--- src/rtl/clock_controller_pkg.sv ---
// Shared encodings and helpers for the board clock controller.
package clock_controller_pkg;

  localparam int unsigned MODE_W        = 2;
  localparam int unsigned CYCLE_COUNT_W = 32;

  typedef enum logic [MODE_W-1:0] {
    MODE_RUN   = 2'd0,
    MODE_STEP  = 2'd1,
    MODE_BURST = 2'd2,
    MODE_RSVD  = 2'd3
  } mode_e;

  typedef enum logic [1:0] {
    ST_IDLE    = 2'd0,
    ST_RUN     = 2'd1,
    ST_COUNTED = 2'd2
  } state_e;

  // The reserved encoding behaves as free-run.
  function automatic logic is_run_mode(input logic [MODE_W-1:0] m);
    return (m == MODE_RUN) || (m == MODE_RSVD);
  endfunction

endpackage

--- src/rtl/button_debounce.sv ---
// Active-low pushbutton debouncer: 2-FF synchroniser, stability counter,
// one-cycle press pulse on an accepted 1->0 transition.
module button_debounce #(
  parameter int unsigned DEBOUNCE_CYCLES = 50000
) (
  input  logic clk_in,
  input  logic reset,
  input  logic btn_n,
  output logic level,
  output logic press
);

  localparam int unsigned CNT_W = (DEBOUNCE_CYCLES < 2) ? 1 : $clog2(DEBOUNCE_CYCLES + 1);
  localparam logic [CNT_W-1:0] CNT_MAX = CNT_W'(DEBOUNCE_CYCLES - 1);

  logic             sync1;
  logic             sync2;
  logic [CNT_W-1:0] cnt;

  always_ff @(posedge clk_in) begin
    if (reset) begin
      sync1 <= 1'b1;
      sync2 <= 1'b1;
      level <= 1'b1;
      press <= 1'b0;
      cnt   <= '0;
    end else begin
      sync1 <= btn_n;
      sync2 <= sync1;
      press <= 1'b0;
      if (sync2 == level) begin
        cnt <= '0;
      end else if (cnt == CNT_MAX) begin
        level <= sync2;
        press <= ~sync2;
        cnt   <= '0;
      end else begin
        cnt <= cnt + CNT_W'(1);
      end
    end
  end

endmodule

--- src/rtl/clock_controller.sv ---
// Slow CPU clock generator with free-run, single-step and burst modes;
// stops only on cycle boundaries so clk_out never has a truncated high phase.
module clock_controller
  import clock_controller_pkg::*;
#(
  parameter int unsigned DIV_WIDTH       = 26,
  parameter int unsigned DEBOUNCE_CYCLES = 50000,
  parameter int unsigned STEP_WIDTH      = 8
) (
  input  logic                     clk_in,
  input  logic                     reset,
  input  logic                     start_button,
  input  logic                     step_button,
  input  logic [MODE_W-1:0]        mode,
  input  logic [DIV_WIDTH-1:0]     div_value,
  input  logic [STEP_WIDTH-1:0]    burst_count,
  output logic                     clk_out,
  output logic                     cpu_tick,
  output logic                     running,
  output logic [CYCLE_COUNT_W-1:0] cycle_count
);

  logic start_level, start_press;
  logic step_level, step_press;

  button_debounce #(.DEBOUNCE_CYCLES(DEBOUNCE_CYCLES)) u_start_db (
    .clk_in (clk_in),
    .reset  (reset),
    .btn_n  (start_button),
    .level  (start_level),
    .press  (start_press)
  );

  button_debounce #(.DEBOUNCE_CYCLES(DEBOUNCE_CYCLES)) u_step_db (
    .clk_in (clk_in),
    .reset  (reset),
    .btn_n  (step_button),
    .level  (step_level),
    .press  (step_press)
  );

  state_e                   state, state_next;
  logic [DIV_WIDTH-1:0]     divider, divider_next;
  logic [STEP_WIDTH-1:0]    remaining, remaining_next;
  logic                     stop_pending, stop_pending_next;
  logic                     clk_out_next, cpu_tick_next;
  logic [CYCLE_COUNT_W-1:0] cycle_count_next;

  logic start_ev, step_ev, tick, rise, fall, stop_now;

  // A press pulse always coincides with the held (low) debounced level.
  assign start_ev = start_press & ~start_level;
  assign step_ev  = step_press & ~step_level;

  assign tick     = (state != ST_IDLE) && (divider >= div_value);
  assign rise     = tick & ~clk_out;
  assign fall     = tick & clk_out;
  assign stop_now = (stop_pending | start_ev) & (fall | (~clk_out & (divider == '0)));

  always_ff @(posedge clk_in) begin
    if (reset) state <= ST_IDLE;
    else       state <= state_next;
  end

  always_comb begin
    state_next = state;
    case (state)
      ST_IDLE: begin
        if (is_run_mode(mode)) begin
          if (start_ev) state_next = ST_RUN;
        end else if (mode == MODE_STEP) begin
          if (step_ev) state_next = ST_COUNTED;
        end else if (start_ev && (burst_count != '0)) begin
          state_next = ST_COUNTED;
        end
      end
      ST_RUN:     if (stop_now) state_next = ST_IDLE;
      ST_COUNTED: if (fall && (remaining == STEP_WIDTH'(1))) state_next = ST_IDLE;
      default:    state_next = ST_IDLE;
    endcase
  end

  // Divider, phase and counters: held cleared in IDLE, restarted on entry.
  always_comb begin
    divider_next      = divider;
    clk_out_next      = clk_out;
    cpu_tick_next     = 1'b0;
    cycle_count_next  = cycle_count;
    remaining_next    = remaining;
    stop_pending_next = stop_pending;
    if (state_next == ST_IDLE) begin
      divider_next      = '0;
      clk_out_next      = 1'b0;
      remaining_next    = '0;
      stop_pending_next = 1'b0;
    end else if (state == ST_IDLE) begin
      divider_next      = '0;
      clk_out_next      = 1'b0;
      stop_pending_next = 1'b0;
      if (state_next == ST_COUNTED)
        remaining_next = (mode == MODE_STEP) ? STEP_WIDTH'(1) : burst_count;
      else
        remaining_next = '0;
    end else begin
      if (tick) begin
        divider_next = '0;
        clk_out_next = ~clk_out;
      end else begin
        divider_next = divider + DIV_WIDTH'(1);
      end
      if (rise) begin
        cpu_tick_next    = 1'b1;
        cycle_count_next = cycle_count + CYCLE_COUNT_W'(1);
      end
      if (fall && (state == ST_COUNTED))
        remaining_next = remaining - STEP_WIDTH'(1);
      if ((state == ST_RUN) && start_ev)
        stop_pending_next = 1'b1;
    end
  end

  always_ff @(posedge clk_in) begin
    if (reset) begin
      divider      <= '0;
      clk_out      <= 1'b0;
      cpu_tick     <= 1'b0;
      running      <= 1'b0;
      cycle_count  <= '0;
      remaining    <= '0;
      stop_pending <= 1'b0;
    end else begin
      divider      <= divider_next;
      clk_out      <= clk_out_next;
      cpu_tick     <= cpu_tick_next;
      running      <= (state_next != ST_IDLE);
      cycle_count  <= cycle_count_next;
      remaining    <= remaining_next;
      stop_pending <= stop_pending_next;
    end
  end

endmodule

--- config.mk ---
export PLATFORM = ihp-sg13g2
export DESIGN_NAME = clock_controller
export DESIGN_NICKNAME = d
export VERILOG_FILES = /design/src/rtl/clock_controller_pkg.sv /design/src/rtl/button_debounce.sv /design/src/rtl/clock_controller.sv
export SDC_FILE = /design/constraint.sdc
export NUM_CORES = 1
export LEC_CHECK = 0
export ABC_CLOCK_PERIOD_IN_PS = 2100
export BUFFER_PORTS_ARGS = -buffer_cell sg13g2_buf_2
export CORE_AREA = 20 20 185 188
export CTS_CLUSTER_SIZE = 5
export DETAILED_ROUTE_END_ITERATION = 7
export DIE_AREA = 0 0 205 208
export PLACE_DENSITY = 0.63
export SLEW_MARGIN = 20
export SYNTH_ARGS = -nofsm -noshare
export SYNTH_HDL_FRONTEND = slang
export SYNTH_SLANG_ARGS = --single-unit
--- constraint.sdc ---
create_clock -name clk_in -period 2.1 [get_ports clk_in]
set_input_delay 0.21 -clock clk_in [delete_from_list [all_inputs] [get_ports clk_in]]
set_output_delay 0.21 -clock clk_in [all_outputs]
set_load 0.01 [all_outputs]
==> results_dict.tcl, run 1 <==
set metrics [dict create \
    outcome "finished with violations" \
    violated_checks "fanout limit" \
    fin_cells 966 \
    clkSlewWorstSetupHoldPaths_ps 30 \
    final.period_utilization 0.949 \
    layout.nets 1008 \
    io_pins 75 \
    overall_die_height_um 208 \
    placedInstanceArea_um2 13300 \
    critPathLaunchType "flip-flop" \
    yosys.area.top_type "sg13g2_dfrbpq_1" \
    ctsLongestPathBuffers 2 \
    timing_max_transition_violations_final 0 \
    routed_wire_length_per_instance_um 20.4 \
    timing.critical_path.slowest_stage_cell "sg13g2_a221oi_1" \
    die_area_um2 42600 \
    r2r_setup_slack_ps 110 \
    synthTopCellsByArea "sg13g2_dfrbpq_1, sg13g2_nor2_1, sg13g2_xnor2_1" \
    metal4_length_um 357 \
    place_inst 941 \
    cts_tree "built" \
    clock_tree.root_cell "sg13g2_buf_8" \
    setup_repair_after_global_routing_missed_its_margin "true" \
    cts_inserted_buffers 17 \
    grt.overflow.total 0 \
    crit_path_max_incr_delay_ps 230 \
    netlist-cell-type-count 35 \
    number_of_hold_violations_in_the_final_report 0 \
    worst_skew_pair.late_latency_ps 310 \
    antenna_cells 0 \
    htree_levels 4 \
    chipWidth_um 205 \
    initial_core_util 0.447 \
    totalPowerFinal_mw 4.72 \
    fmax_mhz 502 \
    cellPowerDensity_nw_per_um2 331 \
    nFillCells 1569 \
    gr-usage-all-layers 0.0631 \
    drt_pass1_iterations 4 \
    grt_antenna_before_repair 0 \
    synth.yosys.warnings 1 \
    fin_util 0.532 \
    vdd_drop_max_mv 7.98 \
    critical_path.cell_chain "inv_1 -> a221oi_1 -> nand2b_1 -> a221oi_1 -> o21ai_1 -> buf_2 -> a221oi_1 -> nor2_1 -> buf_8 -> buf_1 -> nor4_2 -> mux2_1" \
    antenna_violating_nets_post_route 0 \
    place_congestion 0.514 \
    detailedPlacementHpwl_um 15500 \
    post_synth_most_frequent_cells "sg13g2_nor2_1, sg13g2_dfrbpq_1, sg13g2_inv_1" \
    tapCellCount 0 \
    yosysMostFrequentCell "sg13g2_nor2_1" \
    vias 5200 \
    fin_setup_tns_ps 0 \
    finalWirelength_um 19700 \
    setup_violations 0 \
    criticalPathCategory "reg -> reg" \
    relSlewSlack 0.884 \
    worst_hold_path_type "in -> reg" \
    tightestPinTransition_ps 291 \
    cts_sinks 112 \
    largest_net_degree_at_the_start_of_global_routing 17 \
    min_delay_path_depth 2 \
    netlist_area_um2 12000 \
    final_design_area_no_fill_um2 14200 \
    wire_length_of_the_first_global_routing_pass_um 31400 \
    synthesis.instances 752 \
    detailedPlace.worstSlack_ps -23.9 \
    timing.final.ws_setup_ps 107 \
    initialDrtViolationCount 262 \
    synth_sequential_area_ratio 0.458 \
    fp-row-count 43 \
    timing.clock.skew_ps 6.35 \
    critPathRequiredTime_ps 2280 \
    number_of_buffers_inserted_by_port_buffering 74 \
    first_global_vias 5280 \
    synth_top_flop_cell "sg13g2_dfrbpq_1" \
    crit_top_cell "sg13g2_a221oi_1" \
    timing.hold.ws_ps 76.5 \
    layout_min_cycle_time_ps 1990 \
    wirelength_metal2_um 10900 \
    worstRegToRegCells 12 \
    syn_to_final_growth_pct 19.0 \
    post-synth-top-area-fraction 0.458 \
    cap_viol_max_count 0 \
    drc 0 \
    setup.worst_path.end_class "flip-flop" \
    post_route_cells_drive_above_1_share 0.149 \
    cp_data_arrival_time_ps 2180 \
    synth_area_per_cell_um2 15.9 \
    coreArea_um2 26800 \
    timing.critical_path.fanout_max 7 \
    power_leakage_nw 837 \
    fanout_violations 1 \
    synth-seq-cells 112 \
    avgViaCountPerCell 5.38 \
    route.metal3.wl_um 8480 \
]
per-layer routing:
layer	part of all wire	global-route usage	up-vias
Metal5	0	0	-
Metal4	0.018	0.000423	0
Metal3	0.43	0.0984	57
Metal2	0.55	0.161	2231
Metal1	-	-	2912
repair_timing:
| item | CTS | global route |
|---|---|---|
| resized for setup | 0 | 23 |
| endpoints found under the setup margin | 1 | 60 |
| setup buffers | 0 | 8 |
| pin swaps | 1 | 11 |
| hold buffers | 0 | 0 |
power breakdown:
group	internal, mW	total, mW	switching, mW
Sequential	2.88	2.88	0.00187
Clock	1.14	1.73	0.587
Combinational	0.0415	0.108	0.0664
state kept, by name (all words and copies together) (netlist names), 2 cells and up:
name,flops
cycle_count,32
u_start_db.cnt,16
divider,26
u_step_db.cnt,16
state,2
remaining,8
worst paths after layout:
kind / from / to
hold / removal: step_button / u_step_db.sync1
hold reg to reg: u_step_db.sync1 / u_step_db.sync2
setup reg to reg: divider[2] / cycle_count[28]
setup / recovery: divider[2] / cycle_count[28]
area by class of cell:
cell class	instances	area (um2)	share of cell area
repair buffers	134	1190	0.0833
multi-input cells	539	5710	0.401
inverters	52	290	0.0204
tie cells	112	813	0.0571
clock buffers	17	749	0.0526
flip-flops and latches	112	5500	0.386
worst max-delay path, delay by kind of cell, from the launching register on:
family / cells / cell delay [ps]
flops: 1 / 210
compound gates: 4 / 680
mux: 1 / 190
buf+inv: 4 / 400
simple gates: 3 / 370
kinds of logic after synthesis:
logic type                count (synthesis)  synth area share
xor gates and xnor gates                 69            0.0837
muxes                                    30            0.0455
other                                     1          0.000606
AOI/OAI and AO/OA                        60            0.0524
and+or+nand+nor                         380             0.289
buffers and inverters                   100            0.0709
DFF                                     112             0.458
placed cells by master (no fill, tap or decap), types with 21 or more instances in the layout:
master / instances
sg13g2_buf_1: 42
sg13g2_nand2_1: 34
sg13g2_o21ai_1: 27
sg13g2_nand2b_1: 23
sg13g2_xor2_1: 28
sg13g2_inv_1: 50
sg13g2_tiehi: 112
sg13g2_xnor2_1: 41
sg13g2_dfrbpq_1: 107
sg13g2_buf_2: 85
sg13g2_mux2_1: 30
sg13g2_nor2b_1: 34
sg13g2_nor2_1: 126
sg13g2_nand3_1: 30
sg13g2_nor3_1: 29
sg13g2_nand4_1: 21
Power figures use the tool's default switching activity.
==> inputs of run 2 (changes only) <==
- BUFFER_PORTS_ARGS: -buffer_cell sg13g2_buf_2 -> -buffer_cell sg13g2_buf_1
- CELL_PAD_IN_SITES_DETAIL_PLACEMENT: default -> 1
- CELL_PAD_IN_SITES_GLOBAL_PLACEMENT: default -> 1
- PLACE_DENSITY: 0.63 -> 0.76
==> results_dict.tcl, run 2 (synthesized netlist as in run 1, its figures left out) <==
set metrics [dict create \
    syn_to_final_growth_pct 18.1 \
    layout_top_registers "cycle_count (32), divider (26)" \
    clkSlewWorstSetupHoldPaths_ps 30 \
    placedInstanceArea_um2 13100 \
    routed_wire_length_per_instance_um 23.5 \
    detailedPlacementHpwl_um 18100 \
    cts_inserted_buffers 17 \
    initial_core_util 0.447 \
    layout_min_cycle_time_ps 1960 \
    p_comb_frac 0.022 \
    grt_antenna_before_repair 0 \
    worstRegToRegCells 12 \
    final_design_area_no_fill_um2 14100 \
    setup_violations 0 \
    initialDrtViolationCount 290 \
    critPathRequiredTime_ps 2270 \
    final.period_utilization 0.936 \
    power.share.clock 0.367 \
    route.metal3.wl_um 8870 \
    top_library_cells_by_usage_in_the_layout_fill_and_taps_aside "sg13g2_nor2_1, sg13g2_buf_1, sg13g2_tiehi" \
    number_of_flip_flops_in_the_largest_register 32 \
    overall_die_height_um 208 \
    timing.clock.skew_ps 5.43 \
    avgViaCountPerCell 5.54 \
    drt_pass1_iterations 4 \
    antenna_violating_nets_post_route 0 \
    reg2reg_to "divider[11]" \
    largest_net_degree_at_the_start_of_global_routing 17 \
    first_global_vias 5637 \
    worst_hold_path_type "in -> reg" \
    metal4_length_um 358 \
    r2r_setup_slack_ps 140 \
    totalPowerFinal_mw 4.72 \
    violated_checks "fanout limit" \
    cp_data_arrival_time_ps 2140 \
    pwr-share-seq 0.611 \
    cts_tree "built" \
    regToRegStartpoint "divider[9]" \
    tightestPinTransition_ps 404 \
    relSlewSlack 0.839 \
    vias 5327 \
    place_congestion 0.516 \
    die_area_um2 42600 \
    timing.critical_path.fanout_max 5 \
    ctsLongestPathBuffers 2 \
    layout.nets 1003 \
    worst_skew_pair.late_latency_ps 300 \
    setup.worst_path.end_class "flip-flop" \
    cap_viol_max_count 0 \
    number_of_hold_violations_in_the_final_report 0 \
    final_common_cell "sg13g2_nor2_1" \
    power_leakage_nw 760 \
    cts_sinks 112 \
    cellPowerDensity_nw_per_um2 334 \
    power_switching_mw 0.662 \
    max_flop_register "cycle_count" \
    drc 0 \
    number_of_buffers_inserted_by_port_buffering 74 \
    timing_max_transition_violations_final 0 \
    criticalPathCategory "reg -> reg" \
    finalWirelength_um 22600 \
    htree_levels 4 \
    p_sw_frac 0.140 \
    fanout_violations 1 \
    crit_start "divider[9]" \
    gr-usage-all-layers 0.0713 \
    clock_tree.root_cell "sg13g2_buf_8" \
    wire_length_of_the_first_global_routing_pass_um 35700 \
    coreArea_um2 26800 \
    detailedPlace.worstSlack_ps -85.7 \
    wirelength_metal2_um 13300 \
    critPathCapture "divider[11]" \
    critPathLaunchType "flip-flop" \
    io_pins 75 \
    setup_repair_after_global_routing_missed_its_margin "true" \
    grt.overflow.total 0 \
    chipWidth_um 205 \
    vdd_drop_max_mv 6.12 \
    outcome "finished with violations" \
    fmax_mhz 509 \
    antenna_cells 0 \
    timing.final.ws_setup_ps 135 \
    intPower_mw 4.05 \
    post_route_cells_drive_above_1_share 0.0853 \
    fp-row-count 43 \
    tapCellCount 0 \
    ctsHoldBuffers 0 \
]
==> run 2: cell count changes in the layout (fill, tap and decap cells not counted), moves of 2 or more <==
cell,delta
sg13g2_nor2_2,+12
sg13g2_dfrbpq_1,-2
sg13g2_buf_4,-5
sg13g2_buf_2,-76
sg13g2_or3_2,+2
sg13g2_dfrbpq_2,+2
sg13g2_nor4_1,+2
sg13g2_buf_1,+71
sg13g2_or3_1,-2
sg13g2_buf_8,+5
sg13g2_nor4_2,-2
sg13g2_nor2_1,-12
==> run 2: cell type report <==
type                       count  area (um2)
multi-input combinational    539        5730
tie                          112         813
clock buffer                  17         749
fill                        1827       12600
timing repair buffer         129        1060
inverter                      52         290
sequential                   112        5500
==> run 2: through the flow <==
stage	setup TNS [ps]	cells	hold WS, ps	util
after floorplan	0	863	265	-
after global placement	-315	936	271	0.491
after detailed placement	-776	936	277	0.491
after CTS	0	954	69.0	0.519
after global routing	-104	961	66.8	0.528
final	0	961	79.8	0.528
==> run 2: what timing repair did <==
action	in CTS	in global routing
setup buffers	1	7
endpoints found under the setup margin	6	59
pin swaps	1	13
gates resized for setup	0	45
==> run 2: routing by layer <==
metal   global-route usage  part of all wire
Metal2               0.195              0.59
Metal3               0.101              0.39
Metal4            0.000740             0.016
Metal5                   0                 0
==> run 2: how the worst min path moves through the flow <==
stage               cells after the start        startpoint  slack, ps               end
detailed placement                      1   u_step_db.sync1        280   u_step_db.sync2
CTS                                     2       step_button         70   u_step_db.sync1
floorplan                               1  u_start_db.sync2        260  u_start_db.press
finish                                  2       step_button         80   u_step_db.sync1
global placement                        1   u_step_db.sync1        270   u_step_db.sync2
global route                            2       step_button         70   u_step_db.sync1
==> run 2: power by group through the flow <==
stage | sequential [mW] | clock (mW) | combinational [mW]
final | 2.88 | 1.73 | 0.105
after global routing | 2.88 | 1.84 | 0.121
after floorplan | 2.91 | 0 | 0.0627
after detailed placement | 2.91 | 0 | 0.101
after global placement | 2.91 | 0 | 0.0947
after CTS | 2.88 | 1.77 | 0.101
==> run 2: worst max-delay path, cell delays in order, from the launching register on <==
cell and delay, ps:
sg13g2_dfrbpq_2 200, sg13g2_inv_1 70, sg13g2_a221oi_1 90, sg13g2_or3_1 160, sg13g2_a221oi_1 140, sg13g2_o21ai_1 130, sg13g2_buf_2 120, sg13g2_a221oi_1 220
sg13g2_buf_1 130, sg13g2_a22oi_1 90, sg13g2_or3_2 280, sg13g2_buf_8 110, sg13g2_nor2_1 70
==> inputs of run 3 (changes only) <==
- CELL_PAD_IN_SITES_DETAIL_PLACEMENT: 1 -> default
- CELL_PAD_IN_SITES_GLOBAL_PLACEMENT: 1 -> default
- PLACE_DENSITY: 0.76 -> 0.63
==> results_dict.tcl, run 3 (synthesized netlist as in run 1, its figures left out) <==
set metrics [dict create \
    critical-path-top-delay-family "compound AO/OA/AOI/OAI gates" \
    ctsLongestPathBuffers 2 \
    number_of_hold_violations_in_the_final_report 0 \
    grt_antenna_before_repair 0 \
    crit_start "divider[19]" \
    die_area_um2 42600 \
    detailedPlacementHpwl_um 15300 \
    cellPowerDensity_nw_per_um2 335 \
    cts_inserted_buffers 17 \
    cts_tree "built" \
    cp_num_buf_inv 4 \
    largest_net_degree_at_the_start_of_global_routing 17 \
    cts_sinks 112 \
    syn_to_final_growth_pct 17.6 \
    final_common_cell "sg13g2_nor2_1" \
    worst_skew_pair.late_latency_ps 300 \
    fin_setup_tns_ps 0 \
    worstHoldStart "start_button" \
    grt.overflow.total 0 \
    chipWidth_um 205 \
    max_flop_register "cycle_count" \
    tightestPinTransition_ps 265 \
    tapCellCount 0 \
    power_leakage_nw 836 \
    routed_wire_length_per_instance_um 20.2 \
    critPathLaunchType "flip-flop" \
    critPathRequiredTime_ps 2290 \
    min_delay_path_depth 2 \
    final.period_utilization 0.916 \
    drc 0 \
    number_of_buffers_inserted_by_port_buffering 74 \
    r2r_setup_slack_ps 180 \
    vias 5137 \
    relSlewSlack 0.894 \
    cap_viol_max_count 0 \
    critical_path.cell_chain "buf_2 -> nand2b_1 -> a21oi_1 -> a22oi_1 -> a221oi_1 -> buf_2 -> nor3_1 -> a221oi_1 -> nor2_2 -> buf_8 -> buf_8 -> nor4_1 -> mux2_1" \
    setup_repair_after_global_routing_missed_its_margin "false" \
    fmax_mhz 520 \
    fp-row-count 43 \
    timing.critical_path.slowest_stage_cell "sg13g2_a221oi_1" \
    outcome "finished with violations" \
    setup.worst_path.end_class "flip-flop" \
    gr-usage-all-layers 0.0626 \
    layout.nets 1007 \
    overall_die_height_um 208 \
    antenna_violating_nets_post_route 0 \
    antenna_cells 0 \
    top_library_cells_by_usage_in_the_layout_fill_and_taps_aside "sg13g2_nor2_1, sg13g2_buf_1, sg13g2_dfrbpq_1, sg13g2_tiehi, sg13g2_inv_1" \
    violated_checks "fanout limit" \
    coreArea_um2 26800 \
    regToRegStartpoint "divider[19]" \
    timing_max_transition_violations_final 0 \
    layout_top_registers "cycle_count (32), divider (26)" \
    criticalPathCategory "reg -> reg" \
    vdd_drop_max_mv 3.61 \
    worst_hold_path_type "in -> reg" \
    worst_hold_path.endpoint "u_start_db.sync1" \
    detailedPlace.worstSlack_ps 15.5 \
    htree_levels 4 \
    avgViaCountPerCell 5.32 \
    cp_data_arrival_time_ps 2110 \
    initialDrtViolationCount 248 \
    timing.clock.skew_ps 5.08 \
    setup_violations 0 \
    place_congestion 0.515 \
    first_global_vias 5408 \
    timing.final.ws_setup_ps 176 \
    crit_path_max_incr_delay_ps 200 \
    clkSlewWorstSetupHoldPaths_ps 30 \
    post_route_cells_drive_above_1_share 0.0601 \
    number_of_flip_flops_in_the_largest_register 32 \
    ctsHoldBuffers 0 \
    reg2reg_to "cycle_count[8]" \
    drt_pass1_iterations 4 \
    finalWirelength_um 19500 \
    clock_tree.root_cell "sg13g2_buf_8" \
    io_pins 75 \
    fanout_violations 1 \
    layout_min_cycle_time_ps 1920 \
    initial_core_util 0.447 \
    worstRegToRegCells 13 \
    timing.critical_path.fanout_max 8 \
    wire_length_of_the_first_global_routing_pass_um 31200 \
]
## run 3: cell count changes in the layout (fill, tap and decap cells not counted), sizes merged
cell	before	now
buf	146	150
## run 3: per-layer routing
| metal | vias to the layer above | part of all wire | wire length (um) | global-route usage |
|---|---|---|---|---|
| Metal4 | 0 | 0.016 | 304 | 0.000106 |
| Metal2 | 2182 | 0.54 | 10500 | 0.154 |
| Metal3 | 39 | 0.45 | 8720 | 0.103 |
| Metal5 | - | 0 | 0 | 0 |
| Metal1 | 2916 | - | - | - |
## run 3: worst register-to-register path: stages (launching register included)
cell             delay (ps)
sg13g2_dfrbpq_1         190
sg13g2_buf_2            130
sg13g2_nand2b_1         100
sg13g2_a21oi_1          110
sg13g2_a22oi_1           80
sg13g2_a221oi_1         200
sg13g2_buf_2            150
sg13g2_nor3_1            50
sg13g2_a221oi_1         150
sg13g2_nor2_2           100
sg13g2_buf_8            110
sg13g2_buf_8             90
sg13g2_nor4_1           180
sg13g2_mux2_1           190
## run 3: power by group
group          total, mW  switching [mW]  internal, mW
registers           2.88         0.00181          2.88
logic              0.101          0.0660        0.0350
clock network       1.74           0.595          1.14
## run 3: final cells by class
| cell class | count | area [um2] |
|---|---|---|
| Fill cell | 1606 | 12700 |
| Multi-Input combinational cell | 539 | 5680 |
| Sequential cell | 112 | 5490 |
| Timing Repair Buffer | 133 | 1060 |
| Tie cell | 112 | 813 |
| Clock buffer | 17 | 749 |
| Inverter | 52 | 288 |
## run 3: repair_timing
item	in CTS	in global routing
setup endpoints to repair	9	42
resized for setup	0	11
pin swaps	1	2
hold endpoints to repair	0	0
setup buffers	1	0
## run 3: worst max path at each step
stage	to	cells after the start
finish	cycle_count[8]	13
global route	cycle_count[8]	11
CTS	cycle_count[24]	13
detailed placement	cycle_count[24]	13
global placement	cycle_count[24]	13
floorplan	cycle_count[28]	9
## run 3: through the flow
step	area [um2]	power, mW	util	cells	hold slack (ps)
after global placement	13300	3.00	0.496	947	268
after CTS	14000	4.76	0.524	965	69.0
final	14100	4.72	0.526	965	85.0
after global routing	14100	4.86	0.526	965	84.2
after floorplan	12800	2.97	-	863	265
after detailed placement	13300	3.01	0.496	947	270
